**config.mk**
```make
export PLATFORM = ihp-sg13g2
export DESIGN_NAME = mat_stream_tx
export DESIGN_NICKNAME = d
export VERILOG_FILES = /design/src/rtl/mat_stream_tx.sv
export SDC_FILE = /design/constraint.sdc
export NUM_CORES = 1
export LEC_CHECK = 0
export BUFFER_PORTS_ARGS = -buffer_cell sg13g2_buf_2
export CORE_ASPECT_RATIO = 0.75
export CORE_UTILIZATION = 50
export DETAILED_ROUTE_END_ITERATION = 7
export PLACE_DENSITY_LB_ADDON = 0.05
export RECOVER_POWER = 25
export SLEW_MARGIN = 0
export SYNTH_ARGS = -nofsm -noshare
export SYNTH_HDL_FRONTEND = slang
export SYNTH_SLANG_ARGS = --single-unit
export TNS_END_PERCENT = 100
```
**constraint.sdc**
```tcl
create_clock -name clk -period 2.45 [get_ports clk]
set_input_delay 0.49 -clock clk [delete_from_list [all_inputs] [get_ports clk]]
set_output_delay 0.49 -clock clk [all_outputs]
set_load 0.01 [all_outputs]
```
**src/rtl/mat_stream_tx.sv**
```systemverilog
// mat_stream_tx: ping-pong buffered transmitter for the 4x4 complex
// channel-matrix stream.
//
// The host fills one bank through a random-access write port and commits it
// as a frame. Committed frames are emitted as CHANNEL_SIZE back-to-back
// samples on a valid/R/I stream, in ascending element order, with no stalls.
// A forced idle gap of GAP_CYCLES cycles follows every frame, so the consumer
// always sees valid fall. Two banks let the host load frame N+1 while frame N
// is streaming.
//
// Ports:
//   clk         clock, all logic on the rising edge
//   rst         synchronous active-high reset
//   wr_en       write one element into the current fill bank
//   wr_addr     element index {row,col}, row-major
//   wr_R, wr_I  signed real/imag element
//   commit      one-cycle pulse: fill bank complete, queue it for transmit
//   valid_o     stream sample valid
//   R_o, I_o    signed stream sample, zero whenever valid_o is low
//   busy        high while the stream engine is in SEND or GAP
//   frame_done  high together with the last sample of a frame
//   pending_o   committed frames not yet fully sent (0..2)
//   overflow    sticky: a commit was rejected (cleared only by rst)
module mat_stream_tx #(
  parameter int CHANNEL_SIZE = 16,
  parameter int BIT_NUM      = 18,
  parameter int GAP_CYCLES   = 2
) (
  input  logic                      clk,
  input  logic                      rst,
  input  logic                      wr_en,
  input  logic [3:0]                wr_addr,
  input  logic signed [BIT_NUM-1:0] wr_R,
  input  logic signed [BIT_NUM-1:0] wr_I,
  input  logic                      commit,
  output logic                      valid_o,
  output logic signed [BIT_NUM-1:0] R_o,
  output logic signed [BIT_NUM-1:0] I_o,
  output logic                      busy,
  output logic                      frame_done,
  output logic [1:0]                pending_o,
  output logic                      overflow
);

  localparam int AW = 4;
  localparam int GW = (GAP_CYCLES > 1) ? $clog2(GAP_CYCLES) : 1;
  localparam logic [AW-1:0] LAST_IDX = AW'(CHANNEL_SIZE - 1);
  localparam logic [GW-1:0] GAP_LAST = GW'(GAP_CYCLES - 1);

  typedef struct packed {
    logic signed [BIT_NUM-1:0] re;
    logic signed [BIT_NUM-1:0] im;
  } sample_t;

  typedef enum logic [1:0] {
    ST_IDLE = 2'd0,
    ST_SEND = 2'd1,
    ST_GAP  = 2'd2
  } state_t;

  // ---------------------------------------------------------------------
  // Storage: two banks, no reset (contents are don't-care until written)
  // ---------------------------------------------------------------------
  sample_t bank_mem [2][CHANNEL_SIZE];

  state_t        state_q, state_d;
  logic [AW-1:0] cnt_q, cnt_d;
  logic [GW-1:0] gcnt_q, gcnt_d;
  logic [1:0]    pending_q, pending_d;
  logic          fill_ptr_q, fill_ptr_d;
  logic          send_ptr_q, send_ptr_d;
  logic          overflow_q, overflow_d;

  logic          valid_q, valid_d;
  sample_t       smp_q, smp_d;
  logic          busy_q, busy_d;
  logic          fdone_q, fdone_d;

  logic          release_w;
  logic          commit_ok;
  logic          wr_ok;
  logic [1:0]    pend_rel;

  // ---------------------------------------------------------------------
  // Bank bookkeeping
  // ---------------------------------------------------------------------
  // Release is the edge that loads the last sample into the output register.
  assign release_w = (state_q == ST_SEND) && (cnt_q == LAST_IDX);

  // Release is applied before the commit decision, so a commit coinciding
  // with a release is accepted even when both banks are occupied.
  assign pend_rel  = pending_q - {1'b0, release_w};
  assign commit_ok = commit && (pend_rel < 2'd2);

  // With both banks committed the fill bank is the one about to be sent;
  // writes are dropped so queued data is never corrupted.
  assign wr_ok     = wr_en && (pending_q != 2'd2);

  always_comb begin
    pending_d  = pend_rel + {1'b0, commit_ok};
    fill_ptr_d = fill_ptr_q ^ commit_ok;
    send_ptr_d = send_ptr_q ^ release_w;
    overflow_d = overflow_q | (commit & ~commit_ok);
  end

  always_ff @(posedge clk) begin
    if (wr_ok) begin
      bank_mem[fill_ptr_q][wr_addr] <= '{re: wr_R, im: wr_I};
    end
  end

  always_ff @(posedge clk) begin
    if (rst) begin
      pending_q  <= 2'd0;
      fill_ptr_q <= 1'b0;
      send_ptr_q <= 1'b0;
      overflow_q <= 1'b0;
    end else begin
      pending_q  <= pending_d;
      fill_ptr_q <= fill_ptr_d;
      send_ptr_q <= send_ptr_d;
      overflow_q <= overflow_d;
    end
  end

  // ---------------------------------------------------------------------
  // Stream FSM: state register
  // ---------------------------------------------------------------------
  always_ff @(posedge clk) begin
    if (rst) begin
      state_q <= ST_IDLE;
      cnt_q   <= '0;
      gcnt_q  <= '0;
    end else begin
      state_q <= state_d;
      cnt_q   <= cnt_d;
      gcnt_q  <= gcnt_d;
    end
  end

  // ---------------------------------------------------------------------
  // Stream FSM: next state
  // ---------------------------------------------------------------------
  always_comb begin
    state_d = state_q;
    cnt_d   = cnt_q;
    gcnt_d  = gcnt_q;
    unique case (state_q)
      ST_IDLE: begin
        if (pending_q != 2'd0) begin
          state_d = ST_SEND;
          cnt_d   = '0;
        end
      end
      ST_SEND: begin
        if (cnt_q == LAST_IDX) begin
          state_d = ST_GAP;
          cnt_d   = '0;
          gcnt_d  = '0;
        end else begin
          cnt_d = cnt_q + 1'b1;
        end
      end
      ST_GAP: begin
        // pending_q already reflects the release of the frame just sent.
        if (gcnt_q == GAP_LAST) begin
          state_d = (pending_q != 2'd0) ? ST_SEND : ST_IDLE;
          gcnt_d  = '0;
        end else begin
          gcnt_d = gcnt_q + 1'b1;
        end
      end
      default: begin
        state_d = ST_IDLE;
        cnt_d   = '0;
        gcnt_d  = '0;
      end
    endcase
  end

  // ---------------------------------------------------------------------
  // Stream FSM: outputs (registered, one cycle behind the state register,
  // so each GAP state cycle yields exactly one valid-low output cycle)
  // ---------------------------------------------------------------------
  always_comb begin
    valid_d = (state_q == ST_SEND);
    smp_d   = '0;
    if (state_q == ST_SEND) begin
      smp_d = bank_mem[send_ptr_q][cnt_q];
    end
    busy_d  = (state_q == ST_SEND) || (state_q == ST_GAP);
    fdone_d = release_w;
  end

  always_ff @(posedge clk) begin
    if (rst) begin
      valid_q <= 1'b0;
      smp_q   <= '0;
      busy_q  <= 1'b0;
      fdone_q <= 1'b0;
    end else begin
      valid_q <= valid_d;
      smp_q   <= smp_d;
      busy_q  <= busy_d;
      fdone_q <= fdone_d;
    end
  end

  assign valid_o    = valid_q;
  assign R_o        = smp_q.re;
  assign I_o        = smp_q.im;
  assign busy       = busy_q;
  assign frame_done = fdone_q;
  assign pending_o  = pending_q;
  assign overflow   = overflow_q;

endmodule

```
## After elaboration in Yosys (flattened, before gate mapping)

Memories as Yosys holds them, arrays and structs flattened. A register that Yosys moved wholly into a read port is not among the register bits.
Cells that the tools add are included.

| storage, ports and cells | value |
|---|---|
| output and inout bits | 42 |
| flip-flop bits (word level) | 51 |
| memories | 1 |
| input port bits | 44 |
| RAM bits | 1152 |
| logic and storage cells | 68 |

Memory list:

| name | depth | width | read ports | clocked after Yosys merged registers in | wr ports | line | RTL |
|---|---|---|---|---|---|---|---|
| bank_mem | 2 | 576 | 1 | 1 | 1 | 64 | `sample_t bank_mem [2][CHANNEL_SIZE];` |

| operators by class | value |
|---|---|
| add/sub/neg operators | 4 |
| reductions and logical operators | 11 |
| multiplexer cells | 19 |
| bitwise logic cells | 10 |
| order comparisons | 4 |
| eq/ne operators | 7 |

Operators by type and width:

| kind | count |
|---|---|
| $mux W576 | 1 |
| $bmux W36 S4 | 1 |
| $demux W36 S4 | 1 |
| $mux W36 | 3 |
| $pmux W4 S3 | 1 |
| $ge A5 B5 Y1 const B | 2 |
| $not A4 Y5 | 2 |
| $mux W4 | 2 |
| $mux W2 | 3 |
| $ne A2 B2 Y1 const B | 3 |
| $pmux W2 S3 | 1 |
| $lt A5 B1 Y1 const B | 1 |
| $mux W1 | 5 |
| $add A4 B1 Y4 const B | 1 |
| $eq A4 B4 Y1 const B | 1 |
| $logic_and A1 B1 Y1 | 4 |
| $not A1 Y1 | 4 |
| $reduce_and A2 Y1 | 2 |
| $pmux W1 S3 | 1 |
| $reduce_and A3 Y1 | 1 |
| $add A2 B1 Y2 | 1 |
| $eq A2 B1 Y1 const B | 1 |
| $eq A2 B2 Y1 const B | 1 |
| $logic_not A2 Y1 | 1 |
| 10 further kinds | 11 |

## Depth between registers and ports, before layout

Gate-level depths: netlist (run 1).

| depth | value |
|---|---|
| depth after elaboration | 8 |
| depth in mapped cells | 10 |
| depth with buffers taken out | 5 |

## Least setup slack after synthesis (run 1)

OpenSTA, ideal clock, no wires.

| timing | value |
|---|---|
| path kind | input-to-reg |
| start point | input port wr_addr[0] |
| end point | memory bank_mem[0][100] in the netlist's numbering |
| path slack | 1.030 ns |
| library setup time | 0.122 ns |
| stages | 7 |
| arrival time | 1.297 ns |
| buffers on the path | 3 |
| path through | buf_2 -> nor2b_2 -> nor2b_2 -> nor2b_2 -> buf_8 -> buf_8 -> mux2_1 |

| on the way | value |
|---|---|
| cells in the longest elaborated chain, start to end | 6 |
| elaborated cells between the ends (all ways) | 7 |
| those cells by class | 2 x order compare; 3 x mux; 1 x bitwise; 1 x reduce/logical |

RTL lines:

| what | line | RTL |
|---|---|---|
| from (decl) | 32 | `input logic [3:0] wr_addr,` |
| $not A4 Y5 (implied by the code) * | 108 | `bank_mem[fill_ptr_q][wr_addr] <= '{re: wr_R, im: wr_I};` |
| $ge A5 B5 Y1 (implied by the code) or $lt A5 B1 Y1 (tied branches) | 108 |  |
| $logic_and A1 B1 Y1 (implied by the code) | 108 |  |
| $mux W36 (implied by the code) | 108 |  |
| $demux W36 S4 * | 108 |  |
| $mux W576 (implied by the code) * | 108 |  |
| to (decl) | 64 |  |

Every way passes the cells marked *; elsewhere a longest branch is shown, timed or not.

## Final worst setup path (run 1)

| timing | value |
|---|---|
| start point | register cnt_q[1] |
| end point | register smp_q (netlist bit I_o[5]) |

| on the way | value |
|---|---|
| cells in the longest elaborated chain, start to end | 4 |

RTL lines:

| what | line | RTL |
|---|---|---|
| from (decl) | 67 | `logic [AW-1:0] cnt_q, cnt_d;` |
| from (signal assigned) | 136 | `cnt_q <= cnt_d;` |
| $not A4 Y5 (implied by the code) | 189 | `smp_d = bank_mem[send_ptr_q][cnt_q];` |
| $bmux W36 S4 | 189 |  |
| $mux W36 (implied by the code) (2 in series) | 189 |  |
| to (signal assigned) | 203 | `smp_q <= smp_d;` |
| to (decl) | 75 | `sample_t smp_q, smp_d;` |

No other way between the ends. The select of a mux whose other input is x is not followed.
A chain may end at the register's enable or synchronous reset.

==> results_dict.tcl, run 1 <==
set metrics [dict create \
    status "complete, but fails checks" \
    violations "max-fanout violations" \
    finalHoldWorstSlack_ps 278 \
    setup_viol 0 \
    portBuffers 85 \
    ir_drop_mv 9.99 \
    nWellTaps 0 \
    clockBufferDepth 4 \
    relSlewSlack_pct 73.4 \
    tns_ps 0 \
    vias 31200 \
    grt_pass1_wl_um 294000 \
    utilization_pct 57.7 \
    layout_commonest_cell "mux2_1" \
    rsz0062_at_grt "no" \
    fin_skew_ps 7.67 \
    clk_latency_ps 420 \
    cts_tree "built" \
    grt_max_degree 17 \
    routed_wl_um 205000 \
    max_freq_ghz 0.483 \
    syn_area_um2 105000 \
    rows 104 \
    n_antenna_cell 0 \
    hold_viol_final 0 \
    ant_nets 0 \
    drtIter0Drc 1162 \
    metal2_length_um 100000 \
    die-area_um2 243000 \
    h-tree-depth 5 \
    synthFlopType "dfrbpq_1" \
    min_path_type "input pin to flop" \
    worstMarginPinSlew_ps 666 \
    multi_input_area_um2 37100 \
    first_global_vias 34900 \
    start_util_pct 50.5 \
    post-dp-hpwl_um 153000 \
    layout_min_cycle_time_ps 2070 \
    path_class "flop to flop" \
    fin_nets 5229 \
    cts_hold_buffers 0 \
    drv_fanout 1 \
    drtPass1Iterations 4 \
    die_height_um 431 \
    netlist_top_cells_area "dfrbpq_1 (56%), mux2_1 (22%), mux4_1 (9.7%), buf_16 (3.0%), buf_8 (2.8%)" \
    drv_slew 0 \
    cts_made_buffers 200 \
    wl_metal3_um 103000 \
    cts.sinks 1203 \
    worstPathArrival_ps 2320 \
    period_share_pct 84.4 \
    start_kind "flop" \
    antenna_found_initial 2 \
    ys_types 34 \
    power_leakage_nw 6350 \
    ys_seq_elements 1203 \
    synth_cells 3570 \
    die_w_um 564 \
    drive_gt1_share_pct 8.28 \
    power.total_mw 57.0 \
    yosysSeqAreaShare_pct 56.2 \
    wl_metal4_um 1320 \
    grt_overflow 0 \
    syn_avg_cell_area_um2 29.4 \
    nFillCells 10100 \
    vias_per_cell 6.00 \
    track_usage_pct 10.8 \
    drc 0 \
    layout_common_cells "mux2_1 (1,275), dfrbpq_1 (1,203), tiehi (1,203)" \
    yosysTopAreaCellShare_pct 56.2 \
    synth_top_cell_by_area "dfrbpq_1" \
    cap_violations 0 \
    ys_warn_count 1 \
    ios 86 \
    clk_pin_slew_ps 20 \
    endpoint_kind "flop" \
    cts-root-buf "buf_16" \
    avgRoutedWirePerCell_um 39.5 \
    critPathRequiredTime_ps 2700 \
    crit_fanout 8 \
    p_per_area_nw_per_um2 475 \
    postCtsSetupRepairBufs 0 \
    cts_resized 0 \
    syn2layout_area_growth_pct 14.4 \
    gp_congestion 0.456 \
    seqCellArea_um2 58900 \
    core_um2 208000 \
]
[critical path, cell delays in order, from the launching register on]
cell and delay (ps):
dfrbpq_1 250, buf_1 290, buf_1 340, buf_1 380, mux4_1 210, mux2_1 180
nor3_1 100, a21oi_1 130
[power breakdown]
part           internal (mW)  switching, mW
Sequential              31.9           1.36
Combinational           3.31           1.78
Clock                   12.5           6.16
[final cells by class]
type / count / share of cell area, %
Clock buffer: 210 / 7.95
Multi-Input combinational cell: 1947 / 31.0
Tie cell: 1203 / 7.28
Inverter: 8 / 0.0363
Sequential cell: 1203 / 49.2
Timing Repair Buffer: 622 / 4.57
[state kept, by name (all words and copies together), names as in the netlist, 2 cells and up]
register   cells
cnt_q          4
I_o           18
pending_o      2
bank_mem    1152
R_o           18
state_q        2
[routing by layer]
| metal | global-route usage, % | up-vias | part of all wire [%] |
|---|---|---|---|
| Metal5 | 0 | - | 0 |
| Metal3 | 19.9 | 182 | 50 |
| Metal1 | - | 16400 | - |
| Metal2 | 23.5 | 14600 | 49 |
| Metal4 | 0.0206 | 0 | 0.65 |
[final timing paths]
path                         from          endpoint  slack (ps)  depth (start not counted)
setup reg to reg         cnt_q[1]            I_o[5]         380                          7
hold reg to reg   bank_mem[0][81]   bank_mem[0][81]         310                          1
hold / removal           wr_R[16]  bank_mem[1][106]         280                          2
setup / recovery         cnt_q[1]            I_o[5]         380                          7
[cell families (layout without fill, tap and decap cells)]
group	count (synthesis)	after routing	synth area share [%]
multiplexers	1542	1542	31.8
buffers and inverters	419	840	8.23
AO/OA/AOI/OAI	190	190	1.85
other	1	1203	0.00693
AND/OR/NAND/NOR	212	212	1.85
flip-flops	1203	1203	56.2
XOR/XNOR	3	3	0.0416
[synth_stat cells (6+ instances only)]
cell           instances
and2_1                31
nor2_2                21
dfrbpq_1            1203
nand2b_1              19
nand2_2               10
buf_1                 63
mux2_1              1275
buf_16                69
nor3_1                 6
mux4_1               267
o21ai_1               55
nor2_1                20
nand2_1               49
buf_8                126
dlygate4sd2_1         48
buf_2                 37
a22oi_1               34
a221oi_1              28
nor2b_1               17
inv_1                  8
a21oi_1               71
buf_4                 68
nor2b_2                7
nand3_1               13
[metrics by stage]
stage | setup WS [ps] | std cells | instance area, um^2
final | 381 | 5193 | 120000
after CTS | 454 | 5193 | 120000
after floorplan | 1030 | 4772 | 114000
after detailed placement | 419 | 4983 | 111000
after global routing | 181 | 5193 | 120000
after global placement | 435 | 4983 | 111000
Note: power is estimated with default switching activity, not from simulation.
==> run 2, diff against run 1 <==
==> constraint.sdc (replaced) <==
create_clock -name clk -period 1.8 [get_ports clk]
set_input_delay 0.36 -clock clk [delete_from_list [all_inputs] [get_ports clk]]
set_output_delay 0.36 -clock clk [all_outputs]
set_load 0.01 [all_outputs]
==> run 2 against run 1 <==
The flow still finishes with violations (max-fanout violations). Combinational power up 38%. Setup slack worse by 280 ps. Sequential share of layout area decreased by 0.67 points. Critical path type unchanged. Worst hold slack worse by 110 ps. Design area increased by 1.4%. Clock power is 37% higher. Total power up 36%. Sequential power rose by 36%. Die area unchanged. Critical endpoint is now fill_ptr_q. Critical path depth is the same. First-iteration DRC count up 15%.
==> results_dict.tcl, run 2 (synthesis results as in run 1) <==
set metrics [dict create \
    antenna_found_initial 4 \
    hold_viol_final 0 \
    die-area_um2 243000 \
    track_usage_pct 11.0 \
    layout_min_cycle_time_ps 1700 \
    critPathRequiredTime_ps 2100 \
    syn2layout_area_growth_pct 15.9 \
    hold_end "bank_mem[0][61]" \
    path_class "flop to flop" \
    avgRoutedWirePerCell_um 39.7 \
    top_register "bank_mem" \
    worstPathArrival_ps 1990 \
    routed_wl_um 209000 \
    clkPwrFrac_pct 32.7 \
    relSlewSlack_pct 81.6 \
    grt_pass1_wl_um 299000 \
    tns_ps 0 \
    core_um2 208000 \
    drive_gt1_share_pct 10.7 \
    period_share_pct 94.2 \
    crit_fanout 8 \
    vias 31500 \
    p_int_mw 64.9 \
    start_kind "flop" \
    rsz0062_at_grt "no" \
    drtIter0Drc 1331 \
    ff2ff_setup_slack_ps 100 \
    largest_register_ffs 1152 \
    violations "max-fanout violations" \
    fin_skew_ps 10.6 \
    cts.sinks 1203 \
    setup_ws_ps 105 \
    drv_slew 0 \
    rows 104 \
    portBuffers 85 \
    power_leakage_nw 6300 \
    finalHoldWorstSlack_ps 168 \
    gp_congestion 0.456 \
    p_sw_mw 12.7 \
    grt_overflow 0 \
    die_w_um 564 \
    r2r_end "fill_ptr_q" \
    holdPathStages 2 \
    combPwrFrac_pct 9.0 \
    clockBufferDepth 4 \
    clk_latency_ps 430 \
    nWellTaps 0 \
    grt_max_degree 17 \
    nFillCells 9932 \
    p_seq_share_pct 58.3 \
    post-dp-hpwl_um 156000 \
    max_freq_ghz 0.590 \
    utilization_pct 58.5 \
    vias_per_cell 5.97 \
    p_sw_share_pct 16.4 \
    fin_nets 5310 \
    p_per_area_nw_per_um2 639 \
    die_height_um 431 \
    h-tree-depth 5 \
    cts_resized 0 \
    first_global_vias 35300 \
    cts_made_buffers 200 \
    start_util_pct 50.5 \
    layout_commonest_cell "mux2_1" \
    clk_pin_slew_ps 20 \
    layout_common_cells "mux2_1 (1,275), dfrbpq_1 (1,203), tiehi (1,203)" \
    r2r-start "cnt_q[1]" \
    power.total_mw 77.7 \
    drtPass1Iterations 5 \
    cts_hold_buffers 0 \
    status "complete, but fails checks" \
    drv_fanout 3 \
    cts_tree "built" \
    cts-root-buf "buf_16" \
    ios 86 \
    setup_viol 0 \
    endpoint_kind "flop" \
    dp_slack_ps 128 \
    reg2reg_depth 7 \
    min_from "wr_R[7]" \
    min_path_type "input pin to flop" \
    cap_violations 0 \
    worstMarginPinSlew_ps 462 \
    drc 0 \
    ir_drop_mv 14.2 \
    postCtsSetupRepairBufs 0 \
    ant_nets 0 \
]
==> run 2: layer usage <==
metal   wire length [um]  up-vias  GRT usage [%]
Metal5                86        -        0.00415
Metal4              1680        8         0.0582
Metal3            106000      222           20.4
Metal2            101000    14800           23.9
Metal1                 -    16500              -
==> run 2: worst max-delay path by stage <==
stage                             to  slack, ps    startpoint
global placement              I_o[4]        100      cnt_q[1]
finish                    fill_ptr_q        100      cnt_q[1]
floorplan           bank_mem[1][185]        460  pending_o[0]
global route                  I_o[4]        0.9      cnt_q[1]
CTS                           I_o[4]        140      cnt_q[1]
detailed placement            I_o[4]        130           rst
==> run 2: layout make-up <==
class                   count  area (um^2)  area share (%)
repair buffers            703         7110            5.85
tie cells                1203         8730            7.19
diodes                      2         10.9         0.00896
multi-input cells        1947        37100            30.6
clock buffers             210         9530            7.84
inverters                   8         43.5          0.0358
flip-flops and latches   1203        58900            48.5
==> run 2: worst max-delay path: stages, from the launching register on <==
cell      delay [ps]
dfrbpq_1         240
buf_2            210
buf_4            210
nand4_1          280
nor3_2           150
xnor2_1          130
nand2_1          150
mux2_1           180
==> run 2: stage by stage <==
stage | std cells | cell area [um^2]
6_report | 5276 | 122000
5_1_grt | 5276 | 122000
4_1_cts | 5274 | 122000
3_5_place_dp | 5064 | 112000
3_3_place_gp | 5064 | 112000
2_1_floorplan | 4772 | 114000
==> run 2: power by group through the flow <==
| stage | registers [mW] | logic, mW | clock network, mW |
|---|---|---|---|
| after floorplan | 44.8 | 6.04 | 0 |
| after global placement | 45.5 | 6.87 | 0 |
| after detailed placement | 45.6 | 6.95 | 0 |
| after CTS | 45.3 | 7.02 | 25.5 |
| after global routing | 45.7 | 7.63 | 26.5 |
| final | 45.3 | 7.01 | 25.4 |
==> run 3, diff against run 2 <==
--- a/config.mk
+++ b/config.mk
@@ -7,9 +7,9 @@
 export LEC_CHECK = 0
 export BUFFER_PORTS_ARGS = -buffer_cell sg13g2_buf_2
 export CORE_ASPECT_RATIO = 0.75
-export CORE_UTILIZATION = 50
+export CORE_UTILIZATION = 44
 export DETAILED_ROUTE_END_ITERATION = 7
-export PLACE_DENSITY_LB_ADDON = 0.05
+export PLACE_DENSITY_LB_ADDON = 0.08
 export RECOVER_POWER = 25
 export SLEW_MARGIN = 0
 export SYNTH_ARGS = -nofsm -noshare
==> run 3 against run 2 <==
The flow still finishes with violations (max-fanout violations). Sequential share of layout area about the same. First-iteration DRC count down 5.5%. Clock power about the same.
==> results_dict.tcl, run 3 (synthesis results as in run 1) <==
set metrics [dict create \
    post-dp-hpwl_um 157000 \
    setup_viol 0 \
    h-tree-depth 5 \
    die_height_um 458 \
    routed_wl_um 210000 \
    layout_common_cells "mux2_1 (1,275), dfrbpq_1 (1,203), tiehi (1,203)" \
    first_global_vias 35000 \
    syn2layout_area_growth_pct 15.8 \
    start_kind "flop" \
    rows 111 \
    layout_commonest_cell "mux2_1" \
    p_int_mw 65.0 \
    clkPwrFrac_pct 32.8 \
    drive_gt1_share_pct 10.5 \
    drtIter0Drc 1258 \
    p_seq_share_pct 58.2 \
    cts_made_buffers 200 \
    n_antenna_cell 0 \
    die_w_um 599 \
    track_usage_pct 9.84 \
    clk_latency_ps 440 \
    grt_overflow 0 \
    crit_fanout 7 \
    combPwrFrac_pct 9.0 \
    portBuffers 85 \
    die-area_um2 274000 \
    p_sw_share_pct 16.4 \
    fin_nets 5291 \
    finalHoldWorstSlack_ps 127 \
    drv_fanout 1 \
    worstMarginPinSlew_ps 446 \
    antenna_found_initial 5 \
    vias 31200 \
    path_class "flop to flop" \
    period_share_pct 91.1 \
    violations "max-fanout violations" \
    cts_tree "built" \
    nWellTaps 0 \
    drv_slew 0 \
    core_um2 236000 \
    min_path_type "input pin to flop" \
    drc 0 \
    nFillCells 12300 \
    p_sw_mw 12.8 \
    endpoint_kind "flop" \
    avgRoutedWirePerCell_um 40.1 \
    power_leakage_nw 8080 \
    relSlewSlack_pct 82.2 \
    hold_viol_final 0 \
    cap_violations 0 \
    vias_per_cell 5.94 \
    ir_drop_mv 11.3 \
    worstPathArrival_ps 1920 \
    start_util_pct 44.4 \
    ios 86 \
    cts_resized 0 \
    gp_congestion 0.457 \
    tns_ps 0 \
    cts.sinks 1203 \
    rsz0062_at_grt "no" \
    clockBufferDepth 4 \
    cts-root-buf "buf_16" \
    max_freq_ghz 0.610 \
    grt_max_degree 17 \
    drtPass1Iterations 5 \
    grt_pass1_wl_um 301000 \
    largest_register_ffs 1152 \
    clk_pin_slew_ps 30 \
    critPathRequiredTime_ps 2080 \
    ant_nets 0 \
    status "complete, but fails checks" \
    p_per_area_nw_per_um2 640 \
    fin_skew_ps 22.0 \
    layout_min_cycle_time_ps 1640 \
    top_register "bank_mem" \
]
==> run 3: changes by cell type in the layout (fill, tap and decap cells not counted), moves of 2 or more <==
cell | previous run | this run
dlygate4sd3_1 | 0 | 2
nor2_2 | 7 | 2
nor2_1 | 34 | 39
buf_2 | 188 | 180
buf_8 | 68 | 71
buf_1 | 370 | 356
buf_4 | 77 | 74
antennanp | 2 | 0
==> run 3: final timing paths <==
check                                 startpoint          endpoint  slack, ps  depth (start not counted)
worst max-delay path                    cnt_q[1]           R_o[12]        160                          8
worst min-delay path                         rst        state_q[1]        130                          2
worst max register to register          cnt_q[1]           R_o[12]        160                          8
worst min register to register  bank_mem[1][333]  bank_mem[1][333]        310                          1
==> run 3: final cells by class <==
cell class                 count  area, um^2  share of cell area (%)
multi-input combinational   1947       37100                    30.6
clock buffer                 210        9530                    7.85
sequential                  1203       58900                    48.5
timing repair buffer         684        7040                    5.80
inverter                       8        43.5                  0.0359
tie                         1203        8730                    7.19
==> run 3: power by group through the flow <==
stage	logic, mW	registers [mW]	clock network, mW
after detailed placement	6.97	45.5	0
after global placement	6.91	45.5	0
after global routing	7.65	45.6	26.7
final	6.99	45.2	25.5
after floorplan	6.04	44.8	0
after CTS	7.04	45.3	25.7
==> run 3: metrics by stage <==
step                      instances  setup WS, ps  instance area (um^2)  utilization [%]  total power [mW]
after floorplan                4772           457                114000                -              50.8
after global placement         5043           111                112000             47.5              52.4
after detailed placement       5043           108                112000             47.5              52.5
after CTS                      5255           122                122000             51.5              78.0
after global routing           5255          36.5                121000             51.4              80.0
final                          5255           160                121000             51.4              77.7
==> run 3: per-layer routing <==
metal | vias to the layer above | track usage, % | wire length (um)
Metal1 | 16500 | - | -
Metal2 | 14600 | 21.0 | 101000
Metal3 | 150 | 18.5 | 108000
Metal4 | 6 | 0 | 987
Metal5 | - | 0 | 43
==> run 3: what timing repair did <==
| item | 4_1_cts | 5_1_grt |
|---|---|---|
| hold endpoints to repair | 5 | 0 |
| setup buffers | 0 | 0 |
| hold buffers | 2 | 0 |
==> run 3: critical path, cell delays in order, from the launching register on <==
cell and delay [ps]:
dfrbpq_1 260, buf_2 210, buf_4 180, buf_1 240, mux4_1 150, and2_1 90
a21oi_1 50, mux2_1 150, o21ai_1 150
